<file path="src/rtl/rr_mux4_arbiter_if.sv">
// rr_mux4_arbiter_if: bundles the requester-side request/data bus and the
// arbiter-side grant/select/shared-data outputs of the 4-way round-robin mux.
// The "slave" modport is the arbiter's view; "master" is the requester side.
interface rr_mux4_arbiter_if #(
    parameter int DW = 8
);
    logic [3:0]      req;      // per-requester request, bit i = requester i
    logic [4*DW-1:0] I;        // packed requester data, requester i at [i*DW +: DW]
    logic [3:0]      gnt;      // registered one-hot grant, or all zero
    logic [1:0]      s;        // registered mux select (current/last owner)
    logic [DW-1:0]   f;        // shared output data
    logic            f_valid;  // f carries data of an active grant

    modport master (
        output req,
        output I,
        input  gnt,
        input  s,
        input  f,
        input  f_valid
    );

    modport slave (
        input  req,
        input  I,
        output gnt,
        output s,
        output f,
        output f_valid
    );
endinterface

</file>
<file path="src/rtl/rr_mux4_arbiter.sv">
// rr_mux4_arbiter: 4-requester round-robin arbiter driving a shared data mux.
// Grants are registered (one-cycle latency); the owner keeps the grant while
// it holds its request, and hand-over to another requester has no idle bubble.
// Optional feature macro: ARB_BURST_LIMIT_EN -- when defined, an owner is
// forced off after MAX_BURST consecutive grant cycles if someone else waits.
module rr_mux4_arbiter #(
    parameter int DW        = 8,
    parameter int MAX_BURST = 4
) (
    input  logic               clk,
    input  logic               rst,
    rr_mux4_arbiter_if.slave   bus
);

    typedef enum logic {
        IDLE  = 1'b0,
        GRANT = 1'b1
    } state_t;

    state_t          r_state;
    state_t          w_state_next;
    logic [3:0]      r_gnt;
    logic [1:0]      r_s;
    logic [1:0]      r_ptr;

    logic            w_new_grant;
    logic [1:0]      w_winner;
    logic            w_force_switch;
    logic [3:0]      w_req_others;
    logic [2:0]      w_from_ptr;
    logic [2:0]      w_from_next;
    logic [DW-1:0]   w_chan [4];

    // Reject burst lengths the 8-bit counter cannot represent.
    if ((MAX_BURST < 1) || (MAX_BURST > 255)) begin : g_bad_max_burst
        $error("rr_mux4_arbiter: MAX_BURST must be in 1..255");
    end

    // Search order start, start+1, start+2, start+3 (mod 4); first set bit wins.
    // Returns {found, index}.
    function automatic logic [2:0] rr_search(input logic [3:0] req_vec,
                                             input logic [1:0] start);
        logic       found;
        logic [1:0] idx;
        logic [1:0] win;
        found = 1'b0;
        win   = start;
        for (int k = 0; k < 4; k++) begin
            idx = start + 2'(k);
            if (!found && req_vec[idx]) begin
                found = 1'b1;
                win   = idx;
            end
        end
        return {found, win};
    endfunction

    // Requests of everyone except the current owner; used for hand-over.
    assign w_req_others = bus.req & ~(4'b0001 << r_s);
    assign w_from_ptr   = rr_search(bus.req, r_ptr);
    assign w_from_next  = rr_search(w_req_others, r_s + 2'd1);

`ifdef ARB_BURST_LIMIT_EN
    localparam logic [7:0] BURST_LAST = 8'(MAX_BURST - 1);

    logic [7:0] r_cnt;

    // Owner has used its full burst and somebody else is waiting.
    assign w_force_switch = (r_state == GRANT) && (r_cnt == BURST_LAST) && (|w_req_others);

    // Count grant cycles of the current owner; restart on every new grant,
    // saturate at the last burst slot while nobody else competes.
    always_ff @(posedge clk or posedge rst) begin
        if (rst) begin
            r_cnt <= 8'd0;
        end else if (w_new_grant) begin
            r_cnt <= 8'd0;
        end else if ((r_state == GRANT) && (w_state_next == GRANT) && (r_cnt != BURST_LAST)) begin
            r_cnt <= r_cnt + 8'd1;
        end
    end
`else
    assign w_force_switch = 1'b0;
`endif

    // Next-state and winner selection.
    always_comb begin
        w_state_next = r_state;
        w_new_grant  = 1'b0;
        w_winner     = r_s;
        case (r_state)
            IDLE: begin
                if (w_from_ptr[2]) begin
                    w_state_next = GRANT;
                    w_new_grant  = 1'b1;
                    w_winner     = w_from_ptr[1:0];
                end
            end
            GRANT: begin
                // Hand over when the owner lets go or its burst is used up;
                // a forced switch implies another requester exists.
                if (!bus.req[r_s] || w_force_switch) begin
                    if (w_from_next[2]) begin
                        w_new_grant = 1'b1;
                        w_winner    = w_from_next[1:0];
                    end else begin
                        w_state_next = IDLE;
                    end
                end
            end
            default: begin
                w_state_next = IDLE;
            end
        endcase
    end

    // State, grant, select and pointer registers.
    always_ff @(posedge clk or posedge rst) begin
        if (rst) begin
            r_state <= IDLE;
            r_gnt   <= 4'b0000;
            r_s     <= 2'd0;
            r_ptr   <= 2'd0;
        end else begin
            r_state <= w_state_next;
            if (w_new_grant) begin
                r_gnt <= 4'b0001 << w_winner;
                r_s   <= w_winner;
                r_ptr <= w_winner + 2'd1;
            end else if (w_state_next == IDLE) begin
                r_gnt <= 4'b0000;
            end
        end
    end

    // Unpack the requester data bus into per-channel words.
    for (genvar gi = 0; gi < 4; gi++) begin : g_chan
        assign w_chan[gi] = bus.I[gi*DW +: DW];
    end

    assign bus.gnt     = r_gnt;
    assign bus.s       = r_s;
    assign bus.f       = w_chan[r_s];
    assign bus.f_valid = |(r_gnt & bus.req);

endmodule

</file>
<file path="src/flat_wrapper.sv">
// flat-port wrapper written by rule: the top's interface ports become plain ports
module rr_mux4_arbiter_flat 
#(
    parameter int DW        = 8,
    parameter int MAX_BURST = 4
)
  (clk, rst, bus_req, bus_I, bus_gnt, bus_s, bus_f, bus_f_valid);
  rr_mux4_arbiter_if #(.DW(DW)) bus_i ();
  input  logic clk;
  input  logic rst;
  input wire logic [$bits(bus_i.req)-1:0] bus_req;
  input wire logic [$bits(bus_i.I)-1:0] bus_I;
  output wire logic [$bits(bus_i.gnt)-1:0] bus_gnt;
  output wire logic [$bits(bus_i.s)-1:0] bus_s;
  output wire logic [$bits(bus_i.f)-1:0] bus_f;
  output wire logic [$bits(bus_i.f_valid)-1:0] bus_f_valid;
  assign bus_i.req = bus_req;
  assign bus_i.I = bus_I;
  assign bus_gnt = bus_i.gnt;
  assign bus_s = bus_i.s;
  assign bus_f = bus_i.f;
  assign bus_f_valid = bus_i.f_valid;
  rr_mux4_arbiter #(.DW(DW), .MAX_BURST(MAX_BURST)) u_core (.clk(clk), .rst(rst), .bus(bus_i));
endmodule
</file>
<file path="config.mk">
export PLATFORM = ihp-sg13g2
export DESIGN_NAME = rr_mux4_arbiter_flat
export DESIGN_NICKNAME = d
export VERILOG_FILES = /design/src/rtl/rr_mux4_arbiter_if.sv /design/src/rtl/rr_mux4_arbiter.sv /design/src/flat_wrapper.sv
export SDC_FILE = /design/constraint.sdc
export NUM_CORES = 1
export LEC_CHECK = 0
export BUFFER_PORTS_ARGS = -buffer_cell sg13g2_buf_2
export CAP_MARGIN = 30
export CORE_MARGIN = 24
export CORE_UTILIZATION = 47
export CTS_CLUSTER_SIZE = 4
export DETAILED_ROUTE_END_ITERATION = 10
export PLACE_DENSITY_LB_ADDON = 0.1
export SYNTH_ARGS = -nofsm -noshare
export SYNTH_HDL_FRONTEND = slang
export SYNTH_SLANG_ARGS = --single-unit
</file>
<file path="constraint.sdc">
create_clock -name clk -period 2.3 [get_ports clk]
set_clock_uncertainty 0.05 [all_clocks]
set_input_delay 0.23 -clock clk [delete_from_list [all_inputs] [get_ports clk]]
set_output_delay 0.23 -clock clk [all_outputs]
set_load 0.005 [all_outputs]
</file>
==> results of run 1 <==
layout make-up:
| type | count | share of cell area |
|---|---|---|
| inverters | 10 | 0.0249 |
| multi-input cells | 90 | 0.519 |
| repair buffers | 64 | 0.247 |
| flip-flops and latches | 9 | 0.195 |
| clock inverters | 1 | 0.00241 |
| clock buffers | 3 | 0.0120 |
cells by family after synthesis:
kind of cell,count (synthesis),share of synthesized area
AOI/OAI and AO/OA,28,0.169
DFF,9,0.236
buffers and inverters,20,0.136
and+or+nand+nor,51,0.255
muxes,11,0.204
worst max-delay path, cell delays in order (launching register included):
cell and delay (ns):
dfrbpq_1 0.25, buf_1 0.18, buf_1 0.31, mux4_1 0.31
buf_2 0.09
registers in the layout (all words and copies together) (netlist names):
| name | flops |
|---|---|
| u_core.r_state | 1 |
| u_core.r_ptr | 2 |
| u_core.bus.gnt | 4 |
| u_core.bus.s | 2 |
layout by cell type, fill, tap and decap left out:
| cell type | n |
|---|---|
| or2_1 | 1 |
| inv_2 | 1 |
| nand3_1 | 1 |
| or3_1 | 2 |
| mux2_2 | 1 |
| nand2_1 | 6 |
| a22oi_1 | 6 |
| nand2b_1 | 7 |
| a221oi_1 | 4 |
| mux2_1 | 1 |
| nand3b_1 | 1 |
| o21ai_1 | 5 |
| buf_2 | 55 |
| nor3_2 | 1 |
| a21oi_1 | 5 |
| or4_1 | 1 |
| inv_1 | 10 |
| nor3_1 | 1 |
| and2_1 | 5 |
| buf_1 | 12 |
| nand4_1 | 1 |
| nor2b_1 | 8 |
| or3_2 | 1 |
| nor4_1 | 5 |
| nor2_1 | 9 |
| mux4_1 | 9 |
| or2_2 | 1 |
| a21o_1 | 8 |
| dfrbpq_1 | 9 |
per-stage QoR:
step	util	instances	power (µW)	worst slack [ns]	instance area, µm²
final	0.595	177	985	0.725	2260
after global routing	0.595	177	1050	0.638	2260
after CTS	0.595	177	990	0.719	2260
after detailed placement	0.586	173	931	0.777	2230
after global placement	0.586	173	927	0.780	2230
after floorplan	-	119	809	1.03	1870
power by group through the flow:
stage	clock (µW)	combinational (µW)	sequential, µW
6_report	57.6	598	330
5_1_grt	67.8	649	336
4_1_cts	60.6	598	331
3_5_place_dp	0	596	335
3_3_place_gp	0	592	335
2_1_floorplan	0	497	312
how the worst min path moves through the flow:
stage	end	slack [ns]
after floorplan	u_core.bus.gnt[0]	0.23
after global placement	u_core.bus.gnt[0]	0.27
after detailed placement	u_core.bus.gnt[0]	0.25
after CTS	u_core.bus.gnt[2]	0.23
after global routing	u_core.bus.gnt[2]	0.21
final	u_core.bus.gnt[2]	0.23
routing by layer:
metal	up-vias	global-route usage
Metal5	-	0
Metal3	14	0.0979
Metal1	567	-
Metal4	0	0.00193
Metal2	481	0.115
==> impl_metrics.json, run 1 <==
{
  "crit_path_end": "bus_f[4]",
  "hp-class": "input port to asynchronous set/reset pin",
  "die_w_um": 111,
  "antenna_found_initial": 0,
  "syn_to_final_growth_pct": 21.1,
  "synthCells": 119,
  "cp-end-kind": "output port",
  "antenna_cells": 0,
  "cts_tree": "built",
  "drt-initial-drc-count": 65,
  "row_count": 16,
  "powerDensity_nw_per_um2": 435,
  "peakVddDrop_v": 0.00366,
  "maxSlewViolCount": 0,
  "final_nets": 216,
  "ys_ff_latch": 9,
  "core-area_um2": 3800,
  "rsz0062_at_grt": "no",
  "n_tap_cell": 0,
  "synth.yosys.seq_area_share": 0.236,
  "drv_fanout": 0,
  "tns_ns": 0,
  "p_sw_uw": 333,
  "reg2reg_from": "u_core.bus.s[0]",
  "cts-root-buf": "buf_2",
  "cp_data_required_time_ns": 2.02,
  "die_height_um": 111,
  "synth_area_um2": 1870,
  "ys_top_cells_by_area": "dfrbpq_1 (24%), mux4_1 (18%), a21o_1 (5.4%), buf_4 (3.9%), nor2b_1 (3.9%)",
  "finalSetupViolCount": 0,
  "cp-startpoint": "u_core.bus.s[1]",
  "die_area_um2": 12300,
  "slew_headroom": 0.871,
  "io_buffers": 52,
  "path_max_fanout": 8,
  "grtUsageTotal": 0.0533,
  "hold_viol_final": 0,
  "numCtsBuffers": 3,
  "grt-ovfl-total": 0,
  "yosys_warnings": 1,
  "critPathKind": "flip-flop to output port",
  "yosys-top-cells-count": "dfrbpq_1 (9), inv_1 (9), mux4_1 (9), nor2_1 (9)",
  "hold_ws_ns": 0.233,
  "place_congestion": 0.662,
  "finalWirelength_um": 4810,
  "wl_metal2_um": 2190,
  "comb_power_share": 0.607,
  "synth_top_area_cell": "dfrbpq_1",
  "clockPowerShare": 0.058,
  "max_cap_violations": 0,
  "cts_hold_buf": 0,
  "first_global_vias": 1070,
  "p_seq_frac": 0.335,
  "critPathArrivalTime_ns": 1.30,
  "syn-num-nets": 157,
  "multi_input_area_um2": 1170,
  "ant_nets": 0,
  "swShare": 0.338,
  "final_layout_size_suffix_gt1_frac": 0.339,
  "cts.sinks": 9,
  "reg2reg_slack_ns": 0.87,
  "max_clock_freq_mhz": 635,
  "maxUsedRoutingLayer": "Metal4",
  "finalCriticalPeriod_ns": 1.58,
  "initial_core_util": 0.491,
  "ff2ff_path_depth": 7,
  "clk_pin_slew_ns": 0.05,
  "status": "complete, no violations",
  "hpwl_um": 4210,
  "ys_types": 31,
  "fillers": 204,
  "io_pins": 53,
  "p_int_uw": 652,
  "metal3_length_um": 2530,
  "ctsResizeCount": 0,
  "cts_htree_levels": 1,
  "worstMarginPinSlew_ns": 0.323,
  "grt_pass1_wl_um": 7230,
  "first_pass_iters": 4,
  "synth_top_cell_area_share": 0.236,
  "p_leak_uw": 0.111,
  "drc": 0,
  "clk-insertion-delay-late_ns": 0.15,
  "ys.flop_type": "dfrbpq_1",
  "routed_via_density": 6.00,
  "avgSynthCellArea_um2": 15.7,
  "vias": 1062,
  "wire_per_inst_um": 27.2,
  "grt_max_degree": 9,
  "seqCellArea_um2": 441,
  "timing.final.crit_share": 0.685,
  "cts_setup_buffers": 0,
  "wl_metal4_um": 86,
  "cts_max_path_buffers": 2,
  "timing.rr.end": "u_core.r_ptr[1]",
  "critPathLaunchType": "flip-flop"
}
No activity file was read; power rests on OpenSTA's default activity.
==> run 2, diff against run 1 <==
==> constraint.sdc (replaced) <==
create_clock -name clk -period 1.6 [get_ports clk]
set_clock_uncertainty 0.05 [all_clocks]
set_input_delay 0.16 -clock clk [delete_from_list [all_inputs] [get_ports clk]]
set_output_delay 0.16 -clock clk [all_outputs]
set_load 0.005 [all_outputs]
==> run 2 against run 1 <==
Combinational power rose by 46%. Via count grew 1.0%. Count of clock-buffer cells in the layout unchanged. Sequential power grew 46%. Largest power group unchanged.
==> impl_metrics.json, run 2 (synthesized netlist as in run 1, its figures left out) <==
{
  "grt_pass1_wl_um": 8070,
  "status": "complete, no violations",
  "finalWirelength_um": 5150,
  "final_layout_size_suffix_gt1_frac": 0.352,
  "io_buffers": 52,
  "fin_util": 0.602,
  "cts_hold_buf": 0,
  "hold_viol_final": 0,
  "cts_max_path_buffers": 2,
  "die_area_um2": 12300,
  "cp_data_required_time_ns": 1.58,
  "timing.final.crit_share": 0.845,
  "largest_reg_flops": 4,
  "layout_common_cells": "buf_2 (57), buf_1 (11), inv_1 (10)",
  "power_uw": 1450,
  "drt-initial-drc-count": 101,
  "initial_core_util": 0.491,
  "ctsResizeCount": 0,
  "cts_tree": "built",
  "numCtsBuffers": 3,
  "core-area_um2": 3800,
  "tns_ns": 0,
  "fillers": 212,
  "p_leak_uw": 0.108,
  "cts.sinks": 9,
  "cp-end-kind": "flip-flop",
  "slowest_delay_ns": 0.24,
  "die_w_um": 111,
  "grtUsageTotal": 0.0595,
  "place_congestion": 0.620,
  "syn_to_final_growth_pct": 22.4,
  "drv_fanout": 0,
  "hold_ws_ns": 0.144,
  "first_global_vias": 1208,
  "die_height_um": 111,
  "finalSetupViolCount": 0,
  "critPathKind": "flip-flop to flip-flop",
  "maxSlewViolCount": 0,
  "finalCriticalPeriod_ns": 1.35,
  "wire_per_inst_um": 28.8,
  "cts-root-buf": "buf_2",
  "path_max_fanout": 7,
  "antenna_cells": 0,
  "critPathArrivalTime_ns": 1.34,
  "ant_nets": 0,
  "drc": 0,
  "worst_path_max_delay_cell": "dfrbpq_1",
  "max_clock_freq_mhz": 740,
  "clk_pin_slew_ns": 0.06,
  "reg2reg_slack_ns": 0.25,
  "routed_via_density": 5.99,
  "layout.cells.non_filler": 179,
  "crit_chain": "buf_2 -> and2_1 -> a22oi_1 -> nand3_1 -> a21o_1 -> nor2_1 -> inv_2 -> o21ai_1",
  "rsz0062_at_grt": "no",
  "row_count": 16,
  "n_tap_cell": 0,
  "grt_max_degree": 9,
  "max_cap_violations": 0,
  "io_pins": 53,
  "place_inst": 175,
  "first_pass_iters": 4,
  "powerDensity_nw_per_um2": 632,
  "hpwl_um": 4440,
  "worstMarginPinSlew_ns": 0.289,
  "grt-ovfl-total": 0,
  "clk-insertion-delay-late_ns": 0.16,
  "critPathLaunchType": "flip-flop",
  "final_nets": 218,
  "hp-class": "input port to asynchronous set/reset pin",
  "vias": 1073,
  "cts_setup_buffers": 0,
  "mostFrequentLayoutCell": "buf_2",
  "antenna_found_initial": 0,
  "peakVddDrop_v": 0.00502,
  "slew_headroom": 0.885,
  "cts_htree_levels": 1
}
[run 2: changes by cell type in the layout (fill, tap and decap cells not counted)]
| cell | change |
|---|---|
| buf_1 | -1 |
| buf_2 | +2 |
| buf_4 | +1 |
[run 2: area by class of cell]
type	instances	area, µm²	share of cell area
Sequential cell	9	441	0.193
Clock buffer	3	27.2	0.0119
Inverter	10	56.2	0.0246
Timing Repair Buffer	66	584	0.255
Clock inverter	1	5.44	0.00238
Multi-Input combinational cell	90	1170	0.513
[run 2: path summary, 6_finish.rpt]
kind	from	endpoint	cells after the start
setup / recovery	u_core.bus.s[1]	u_core.bus.gnt[0]	8
hold / removal	rst	u_core.bus.gnt[2]	2
setup reg to reg	u_core.bus.s[1]	u_core.bus.gnt[0]	8
hold reg to reg	u_core.bus.gnt[0]	u_core.bus.gnt[0]	2
max in group asynchronous	rst	u_core.r_ptr[1]	3
min in group clk	bus_req[3]	u_core.r_state	4
[run 2: report_power, final]
part	switching, µW	total [µW]	internal, µW
Sequential	62.3	481	419
Combinational	390	876	486
Clock	50.4	89.7	39.2
[run 2: stage by stage]
| stage | worst slack (ns) | area [µm²] |
|---|---|---|
| 2_1_floorplan | 0.404 | 1870 |
| 3_3_place_gp | 0.197 | 2260 |
| 3_5_place_dp | 0.179 | 2260 |
| 4_1_cts | 0.244 | 2290 |
| 5_1_grt | 0.0979 | 2290 |
| 6_report | 0.248 | 2290 |
[run 2: layer usage]
layer / vias to the layer above / GRT usage / share of wire / routed length, µm
Metal4: 0 / 0.00154 / 0.015 / 79
Metal3: 17 / 0.108 / 0.52 / 2680
Metal2: 486 / 0.131 / 0.47 / 2400
Metal1: 570 / - / - / -
Metal5: - / 0 / 0 / 0
[run 2: critical path: cells and delay by family, from the launching register on]
kind,cells,cell delay [ns]
buffers and inverters,2,0.21
and+or+nand+nor,3,0.34
AOI/OAI and AO/OA,3,0.39
DFF,1,0.24
==> run 3, diff against run 2 <==
--- a/config.mk
+++ b/config.mk
@@ -8,7 +8,7 @@
 export BUFFER_PORTS_ARGS = -buffer_cell sg13g2_buf_2
 export CAP_MARGIN = 30
 export CORE_MARGIN = 24
-export CORE_UTILIZATION = 47
+export CORE_UTILIZATION = 45
 export CTS_CLUSTER_SIZE = 4
 export DETAILED_ROUTE_END_ITERATION = 10
 export PLACE_DENSITY_LB_ADDON = 0.1
==> constraint.sdc (replaced) <==
create_clock -name clk -period 1.11 [get_ports clk]
set_clock_uncertainty 0.05 [all_clocks]
set_input_delay 0.111 -clock clk [delete_from_list [all_inputs] [get_ports clk]]
set_output_delay 0.111 -clock clk [all_outputs]
set_load 0.005 [all_outputs]
==> run 3 against run 2 <==
The run now ends with setup timing unresolved. Worst hold slack got worse by 0.047 ns. Sequential power up 51%. Critical endpoint is now u_core.bus.gnt[2]. Via count is 19% higher. Largest power group unchanged. Core utilization grew 12 points. Die area grew 2.5%. Sequential share of layout area down 3.3 points. Largest cell class unchanged.
==> impl_metrics.json, run 3 (synthesized netlist as in run 1, its figures left out) <==
{
  "finalSetupViolCount": 8,
  "max_clock_freq_mhz": 754,
  "drv_fanout": 0,
  "peakVddDrop_v": 0.00845,
  "stdcell_area_um2": 2810,
  "crit_cells": 9,
  "ant_nets": 0,
  "max_cap_violations": 0,
  "powerDensity_nw_per_um2": 911,
  "largest_reg_flops": 4,
  "reg2reg_from": "u_core.bus.s[1]",
  "ff2ff_path_depth": 9,
  "worstMarginPinSlew_ns": 0.223,
  "grt_max_degree": 9,
  "violations": "setup timing",
  "critPathKind": "flip-flop to flip-flop",
  "die_height_um": 112,
  "clk-insertion-delay-late_ns": 0.16,
  "cpLargestDelayFamily": "compound AO/OA/AOI/OAI gates",
  "core-area_um2": 3890,
  "slew_headroom": 0.911,
  "timing.rr.end": "u_core.bus.gnt[2]",
  "clk_pin_slew_ns": 0.06,
  "cts-root-buf": "buf_2",
  "place_area_um2": 2510,
  "crit_chain": "buf_8 -> and2_1 -> a22oi_1 -> nand4_1 -> buf_2 -> a21oi_2 -> nor2_2 -> buf_1 -> a21o_1",
  "cts_htree_levels": 1,
  "fin_ws_ns": -0.216,
  "cts_tree": "built",
  "die_area_um2": 12600,
  "drc": 0,
  "cp-end-kind": "flip-flop",
  "place_congestion": 0.594,
  "io_buffers": 52,
  "row_count": 16,
  "antenna_cells": 0,
  "path_max_fanout": 4,
  "grt_pass1_wl_um": 8740,
  "vias": 1273,
  "numCtsBuffers": 3,
  "maxSlewViolCount": 0,
  "rsz0062_at_grt": "yes",
  "cp_data_required_time_ns": 1.12,
  "die_w_um": 112,
  "wire_per_inst_um": 26.8,
  "io_pins": 53,
  "worst_path_max_delay_cell": "dfrbpq_2",
  "finalCriticalPeriod_ns": 1.33,
  "tns_ns": -1.40,
  "first_pass_iters": 4,
  "syn_to_final_growth_pct": 50.2,
  "grt-ovfl-total": 0,
  "final_layout_size_suffix_gt1_frac": 0.417,
  "first_global_vias": 1292,
  "drt-initial-drc-count": 104,
  "routed_via_density": 5.89,
  "antenna_found_initial": 0,
  "finalWirelength_um": 5780,
  "hpwl_um": 4670,
  "slowest_delay_ns": 0.23,
  "hold_viol_final": 0,
  "grtUsageTotal": 0.0624,
  "hp-class": "input port to asynchronous set/reset pin",
  "initial_core_util": 0.480,
  "status": "complete, but fails checks",
  "p_leak_uw": 0.0918,
  "cts.sinks": 9,
  "final_nets": 255,
  "critPathArrivalTime_ns": 1.33,
  "critPathLaunchType": "flip-flop",
  "cts_max_path_buffers": 2,
  "critPathBufInv": 3,
  "timing.final.crit_share": 1.19,
  "cts_hold_buf": 0,
  "layout_common_cells": "buf_2 (62), buf_1 (35), inv_1 (10)",
  "mostFrequentLayoutCell": "buf_2",
  "n_tap_cell": 0,
  "reg2reg_slack_ns": -0.22
}
[run 3: layout make-up]
type | instances | area [µm²]
multi-input cells | 90 | 1230
clock inverters | 1 | 5.44
repair buffers | 103 | 1040
inverters | 10 | 56.2
fillers | 183 | 1080
clock buffers | 3 | 27.2
flip-flops and latches | 9 | 448
[run 3: worst max-delay path by stage]
stage / startpoint / end / slack [ns]
final: u_core.bus.s[1] / u_core.bus.gnt[2] / -0.22
after global routing: u_core.bus.s[1] / u_core.bus.gnt[2] / -0.29
after CTS: u_core.bus.s[1] / u_core.r_ptr[1] / -0.14
after detailed placement: u_core.bus.s[1] / u_core.r_ptr[0] / -0.16
after global placement: bus_req[0] / u_core.r_ptr[0] / -0.17
after floorplan: u_core.bus.s[0] / u_core.r_ptr[1] / -0.05
[run 3: what timing repair did]
| action | in CTS | in global routing |
|---|---|---|
| setup buffers | 5 | 7 |
| gates resized for setup | 18 | 13 |
| pin swaps | 12 | 9 |
| endpoints found under the setup margin | 16 | 16 |
[run 3: per-stage QoR]
step	std cells	setup slack [ns]	total power, µW	util	hold WS, ns
after floorplan	119	-0.0471	1690	-	0.225
after global placement	202	-0.173	2060	0.645	0.250
after detailed placement	202	-0.163	2090	0.645	0.259
after CTS	210	-0.137	2380	0.686	0.0967
after global routing	216	-0.293	2720	0.722	0.0937
final	216	-0.216	2560	0.722	0.0971
[run 3: power by group]
part / switching (µW) / internal, µW
combinational: 673 / 1030
sequential: 108 / 618
clock: 72.3 / 56.4
[run 3: metal layers]
metal   track usage  wire (µm)
Metal5            0          0
Metal2        0.148       2840
Metal3        0.105       2770
Metal4      0.00152        160
